[src/rtl/memory_pkg.sv]
// Shared word-width defaults and FSM state encoding for the serializer and
// the memoryunit that consumes its data/sl stream.
package memory_pkg;
  localparam int WIDTH_DEF = 16;
  localparam int SL_W_DEF  = $clog2(WIDTH_DEF);

  typedef enum logic [1:0] {
    ST_IDLE  = 2'd0,
    ST_SHIFT = 2'd1,
    ST_DONE  = 2'd2
  } state_t;
endpackage

[src/rtl/sl_counter.sv]
// Bit-index counter: clears on accept, advances when enabled, wraps after LAST.
module sl_counter
  import memory_pkg::*;
#(
  parameter int SL_W = SL_W_DEF,
  parameter int LAST = WIDTH_DEF - 1
) (
  input  logic            reclk,
  input  logic            rst,
  input  logic            clr,
  input  logic            en,
  output logic [SL_W-1:0] sl,
  output logic            wrap
);

  logic [SL_W-1:0] sl_reg;

  // wrap flags the advancing edge that leaves the last bit position
  assign wrap = en && (sl_reg == SL_W'(LAST));
  assign sl   = sl_reg;

  always_ff @(posedge reclk or negedge rst) begin
    if (!rst) begin
      sl_reg <= '0;
    end else if (clr) begin
      sl_reg <= '0;
    end else if (en) begin
      sl_reg <= wrap ? '0 : sl_reg + 1'b1;
    end
  end

endmodule

[src/rtl/memory_reader.sv]
// Parallel-to-serial reader: latches a word on accept and presents it LSB first,
// selecting bits by index rather than shifting, with stall and end-of-frame pulse.
module memory_reader
  import memory_pkg::*;
#(
  parameter int WIDTH = WIDTH_DEF,
  parameter int SL_W  = SL_W_DEF
) (
  input  logic             reclk,
  input  logic             rst,
  input  logic             load,
  input  logic [WIDTH-1:0] din,
  input  logic             hold,
  output logic             ready,
  output logic             data,
  output logic [SL_W-1:0]  sl,
  output logic             valid,
  output logic             done
);

  state_t           state_reg;
  state_t           state_next;
  logic [WIDTH-1:0] shreg_reg;
  logic             accept;
  logic             advance;
  logic             wrap;
  logic             in_shift;

  assign in_shift = (state_reg == ST_SHIFT);
  assign ready    = !in_shift;
  assign accept   = load && ready;
  assign advance  = in_shift && !hold;

  sl_counter #(
    .SL_W (SL_W),
    .LAST (WIDTH - 1)
  ) u_sl_counter (
    .reclk (reclk),
    .rst   (rst),
    .clr   (accept),
    .en    (advance),
    .sl    (sl),
    .wrap  (wrap)
  );

  always_ff @(posedge reclk or negedge rst) begin
    if (!rst) begin
      state_reg <= ST_IDLE;
      shreg_reg <= '0;
    end else begin
      state_reg <= state_next;
      if (accept) begin
        shreg_reg <= din;
      end
    end
  end

  always_comb begin
    state_next = state_reg;
    case (state_reg)
      ST_IDLE:  if (accept) state_next = ST_SHIFT;
      ST_SHIFT: if (wrap) state_next = ST_DONE;
      ST_DONE:  state_next = accept ? ST_SHIFT : ST_IDLE;
      default:  state_next = ST_IDLE;
    endcase
  end

  // the word is never shifted; sl alone picks the live bit
  assign data  = in_shift ? shreg_reg[sl] : 1'b0;
  assign valid = advance;
  assign done  = (state_reg == ST_DONE);

endmodule

[config.mk]
export PLATFORM = asap7
export DESIGN_NAME = memory_reader
export DESIGN_NICKNAME = d
export VERILOG_FILES = /design/src/rtl/memory_pkg.sv /design/src/rtl/sl_counter.sv /design/src/rtl/memory_reader.sv
export SDC_FILE = /design/constraint.sdc
export NUM_CORES = 1
export LEC_CHECK = 0
export BUFFER_PORTS_ARGS = -buffer_cell BUFx2_ASAP7_75t_R
export CAP_MARGIN = 0
export CORE_MARGIN = 0.75
export CORE_UTILIZATION = 54
export CORNER = WC
export CTS_CLUSTER_SIZE = 30
export DETAILED_ROUTE_END_ITERATION = 12
export PLACE_DENSITY = 0.8
export SYNTH_ARGS = -nofsm -noshare
export SYNTH_HDL_FRONTEND = slang
export SYNTH_SLANG_ARGS = --single-unit
export TNS_END_PERCENT = 5
[constraint.sdc]
# times in ps, capacitances in fF
create_clock -name reclk -period 525 [get_ports reclk]
set_input_delay 52.5 -clock reclk [delete_from_list [all_inputs] [get_ports reclk]]
set_output_delay 52.5 -clock reclk [all_outputs]
set_load 1 [all_outputs]
==> results of run 1 <==
## power groups by stage
stage	combinational (mW)	clock, mW	sequential (mW)
6_report	0.0972	0.0211	0.0762
5_1_grt	0.103	0.0223	0.0774
4_1_cts	0.0957	0.0212	0.0762
3_5_place_dp	0.0950	0	0.0773
3_3_place_gp	0.0932	0	0.0772
2_1_floorplan	0.0906	0	0.0739
## cells in the mapped netlist
cell and count:
OR4x1 1, AND4x1 2, OR2x2 1, NAND2x1 9
AO21x1 20, XNOR2x1 1, NOR2x1 9, DFFASRHQNx1 22
AND2x2 11, OA211x2 5, BUFx3 1, AND2x4 1
OR3x1 7, AND3x1 3, OAI22x1 1, INVx2 5
NOR2x2 1, BUFx5 1, BUFx6f 2, TIEHIx1 1
BUFx2 3, INVx1 11, OA21x2 4
## cells by family after synthesis
kind of cell    count (synthesis)
compound gates                 30
simple gates                   45
other cells                     1
buf+inv                        23
xor+xnor                        1
flops                          22
## critical path, stage by stage (launching register included)
cell         delay, ps
DFFASRHQNx1         97
BUFx5               56
NAND2x1             18
OA211x2             57
OR3x1               45
AND4x1              26
OA211x2             46
BUFx2               33
## layer usage
metal | part of all wire (%) | routed length (um) | up-vias
M5 | 3.6 | 11 | 0
M3 | 53 | 161 | 62
M6 | 0 | 0 | 0
M4 | 8.2 | 25 | 16
M7 | 0 | 0 | -
M1 | - | - | 493
M2 | 35 | 105 | 663
## through the flow
stage	worst slack, ps	util, %
final	20.92	73.40
after global routing	2.720	73.40
after CTS	12.63	69.66
after detailed placement	83.67	68.06
after global placement	89.03	68.06
after floorplan	131.6	-
## path summary, 6_finish.rpt
path | start | to | slack (ps)
max | u_sl_counter.sl[0] | data | 21
min | din[3] | shreg_reg[3] | 4
max reg2reg | state_reg[1] | u_sl_counter.sl[3] | 157
min reg2reg | u_sl_counter.sl[3] | state_reg[1] | 106
max in group asynchronous | rst | shreg_reg[4] | 466
min in group asynchronous | rst | u_sl_counter.sl[1] | 15
## area by class of cell
cell class / instances / area, um2
clock buffers: 4 / 0.3937
flip-flops and latches: 22 / 8.340
tie cells: 22 / 0.9623
well taps: 40 / 1.166
repair buffers: 44 / 3.251
multi-input cells: 76 / 7.159
inverters: 16 / 0.7727
fillers: 164 / 7.990
## repair_timing
action                     4_1_cts  5_1_grt
hold endpoints to repair        22       15
setup endpoints to repair        1        1
hold buffers                     1       15
gates resized for setup          1        2
==> out/results.ini, run 1 <==
[sta]
slew_headroom_pct = 52.62
rsz0062_at_grt = false
fmax_mhz = 1984
hold_slack_ps = 4.267
min_period_ps = 504.1
setup_tns_ps = 0
slew_violations = 0
setup_violations = 0
fin_skew_ps = 6.368
timing.final.crit_share_pct = 96.02
hold_violations = 0
tightest_slew_ps = 151.6

[synthesis]
synth_fa_ha_area_share_pct = 0
synthesis.area_um2 = 17.03
syn_area_per_cell_um2 = 0.1396
synth_area_leaders = DFFASRHQNx1 49%, AO21x1 10%, AND2x2 5.7%
ys_warn_count = 1
synth.distinct_cells = 23
synth_compound_area_share_pct = 16.95
syn_inst = 122
synth_xor_area_share_pct = 1.027
yosysTopAreaCellShare_pct = 48.97
ys_seq_elements = 22
synth_comb_area_leader = simple AND/OR/NAND/NOR gates
seq_area_frac_synth_pct = 48.97
synth_top_area_cell = DFFASRHQNx1
synth-simple-area-share_pct = 24.06

[floorplan]
num_rows = 20
fp.dieW_um = 7.115
dieArea_um2 = 50.62
initial_core_util_pct = 56.70
core_um2 = 30.03
fp.dieH_um = 7.115
io_pins = 28

[cts]
cts_root_buf = BUFx2
path_clk_slew_ps = 56
cts_tree = done
postCtsSetupBuffers = 0
h-tree-depth = 1
clkLatencyLatePin_ps = 70
cts_inserted_buffers = 3
cts.sinks = 22
ctsLongestPathBuffers = 2

[global_routing]
m4_usage_pct = 2.185
track_usage_pct = 7.620
grt_pass1_vias = 1174
gr-usage-m2_pct = 16.12
use_m3_pct = 15.75
busiest_layer = M2
grt.overflow.total = 0
grt_start_max_net_pins = 25
grt_pass1_wl_um = 483

[place]
dpl.cell_count = 204
dp_hpwl_um = 219.5
port_buffers = 27
place.gp.congestion = 0.4610
place_area_um2 = 20.44

[detailed_routing]
routed_wl_um = 304
num_vias = 1234
ant_nets = 0
wl_per_cell_um = 1.357
first_iter_violations = 35
dr.pass1.iters = 4
drc_errors = 0
viasPerCell = 5.509

[worst_setup_path]
crit_arrival_ps = 452
rr_worst_depth = 5
cp-end-kind = output pin
start_kind = flop
crit_type = flop to output pin
critPathRequiredTime_ps = 473
cp_max_fo = 19

[pwr]
leakage_nw = 197.1
pwr-share-clk_pct = 10.8
switching_share_pct = 33.75
seqPwrFrac_pct = 39.2
peakVddDrop_mv = 5.762
p_int_mw = 0.1287
combPwrFrac_pct = 50.0
finalPower_mw = 0.1945
power_switching_mw = 0.06566
power-per-cell-area_nw_per_um2 = 8825

[finish]
area_growth_pct = 29.46
layout.cells.most_common_list = 46 x BUFx2, 22 x DFFASRHQNx1, 22 x TIEHIx1, 20 x AO21x1
antenna_cells = 0
layout_commonest_cell = BUFx2
largest_reg_flops = 16
design_area_um2 = 22.05
nets = 205
stdcell_count = 224
drive_gt1_share_pct = 41.30

[outcome]
status = completed

[worst_hold_path]
whs_path_depth = 2
hold_class = primary input to flop

[job]
cap_violations = 0

Power figures use the tool's default switching activity.
==> run 2: changes to the inputs <==
Settings changed: CORE_MARGIN 0.75 to 0.5.
==> out/results.ini, run 2 (synthesis results as in run 1) <==
[detailed_routing]
drc_errors = 0  ; unchanged
viasPerCell = 5.686  ; +3.2%
wl_per_cell_um = 1.333  ; -1.8%
dr.pass1.iters = 2  ; -2
ant_nets = 0  ; unchanged
routed_wl_um = 280  ; -7.9%
num_vias = 1194  ; -3.2%
first_iter_violations = 10  ; -71%

[cts]
cts_root_buf = BUFx2
cts_tree = done
cts.sinks = 22  ; unchanged
h-tree-depth = 1  ; unchanged
path_clk_slew_ps = 53  ; -4 ps
postCtsSetupBuffers = 0  ; unchanged
ctsLongestPathBuffers = 2  ; unchanged
clkLatencyLatePin_ps = 69  ; -2 ps
cts_inserted_buffers = 3  ; unchanged

[floorplan]
num_rows = 20  ; unchanged
io_pins = 28  ; unchanged
dieArea_um2 = 43.76  ; -14%
fp.dieW_um = 6.615  ; -7.0%
fp.dieH_um = 6.615  ; -7.0%
initial_core_util_pct = 56.70  ; unchanged
core_um2 = 30.03  ; unchanged

[worst_setup_path]
cp-end-kind = output pin
rr_worst_depth = 5  ; unchanged
crit_type = flop to output pin
start_kind = flop
crit_arrival_ps = 455  ; +3 ps
critPathRequiredTime_ps = 473  ; about the same
cp_max_fo = 20  ; +1

[finish]
layout_commonest_cell = BUFx2
area_growth_pct = 22.69
drive_gt1_share_pct = 36.47  ; -4.8 points
layout.cells.most_common_list = 33 x BUFx2, 22 x DFFASRHQNx1, 22 x TIEHIx1, 20 x AO21x1
antenna_cells = 0  ; unchanged
nets = 192  ; -6.3%
largest_reg_flops = 16  ; unchanged

[global_routing]
grt_pass1_vias = 1190  ; +1.4%
grt_start_max_net_pins = 25  ; unchanged
track_usage_pct = 8.852  ; +1.2 points
grt_pass1_wl_um = 487  ; +0.83%
grt.overflow.total = 0  ; unchanged

[sta]
setup_tns_ps = 0  ; unchanged
tightest_slew_ps = 146.7  ; -4.907 ps
min_period_ps = 507.4  ; +3.310 ps
slew_headroom_pct = 54.16  ; +1.5 points
setup_violations = 0  ; unchanged
hold_slack_ps = 3.850  ; -0.4168 ps
rsz0062_at_grt = false
hold_violations = 0  ; unchanged
fmax_mhz = 1971  ; -0.65%
fin_skew_ps = 5.651  ; -0.7175 ps
slew_violations = 0  ; unchanged
timing.final.crit_share_pct = 96.65  ; +0.63 points

[place]
port_buffers = 27  ; unchanged
place.gp.congestion = 0.4781  ; +3.7%
dp_hpwl_um = 216  ; -1.6%

[job]
cap_violations = 0  ; unchanged

[worst_hold_path]
whs_path_depth = 2  ; unchanged
hold_class = primary input to flop

[pwr]
leakage_nw = 180.9  ; -8.2%
peakVddDrop_mv = 5.670  ; -1.6%
power-per-cell-area_nw_per_um2 = 8969  ; +1.6%

[outcome]
status = completed

-- run 2: final cells by class --
cell class                 instances  area [um2]
clock buffer                       3      0.2187
tie                               22      0.9623
inverter                          16      0.7727
fill                             168       9.142
sequential                        22       8.340
timing repair buffer              31       2.274
multi-input combinational         76       7.159
tap                               40       1.166
-- run 2: what timing repair did --
action                                  CTS  global route
endpoints found under the setup margin    1             0
hold buffers                              1             2
endpoints found under the hold margin    22             2
resized for setup                         1             0
-- run 2: final timing paths --
path	from	end	slack [ps]
min in group asynchronous	rst	state_reg[0]	17
worst min-delay path	din[4]	shreg_reg[4]	4
max in group asynchronous	rst	shreg_reg[9]	467
worst max-delay path	u_sl_counter.sl[0]	data	18
worst min register to register	u_sl_counter.sl[3]	state_reg[1]	110
worst max register to register	state_reg[1]	u_sl_counter.sl[3]	156
-- run 2: where the power goes --
part           switching [mW]  internal [mW]  total [mW]
registers              0.0138         0.0622      0.0761
logic                  0.0404         0.0554      0.0960
clock network          0.0107        0.00464      0.0154
-- run 2: critical path, cell delays in order, from the launching register on --
cell,delay [ps]
DFFASRHQNx1,91
BUFx3,60
NAND2x1,23
OA211x2,57
OR3x1,46
AND4x1,27
OA211x2,48
BUFx2,32
-- run 2: stage by stage --
stage	util (%)	setup slack (ps)	area, um2	cells	power [mW]
2_1_floorplan	-	131.6	17.95	143	0.1645
3_3_place_gp	68.06	96.52	20.44	204	0.1702
3_5_place_dp	68.06	85.30	20.44	204	0.1724
4_1_cts	69.08	17.44	20.75	208	0.1875
5_1_grt	69.56	4.103	20.89	210	0.1946
6_report	69.56	17.61	20.89	210	0.1874
-- run 2: metal layers --
layer / wire [um] / vias to the layer above / global-route usage, %
M7: 0 / - / 0
M2: 97 / 633 / 19.48
M3: 147 / 79 / 18.63
M1: - / 466 / -
M6: 0 / 0 / 0
M4: 25 / 16 / 2.458
M5: 10 / 0 / 2.926
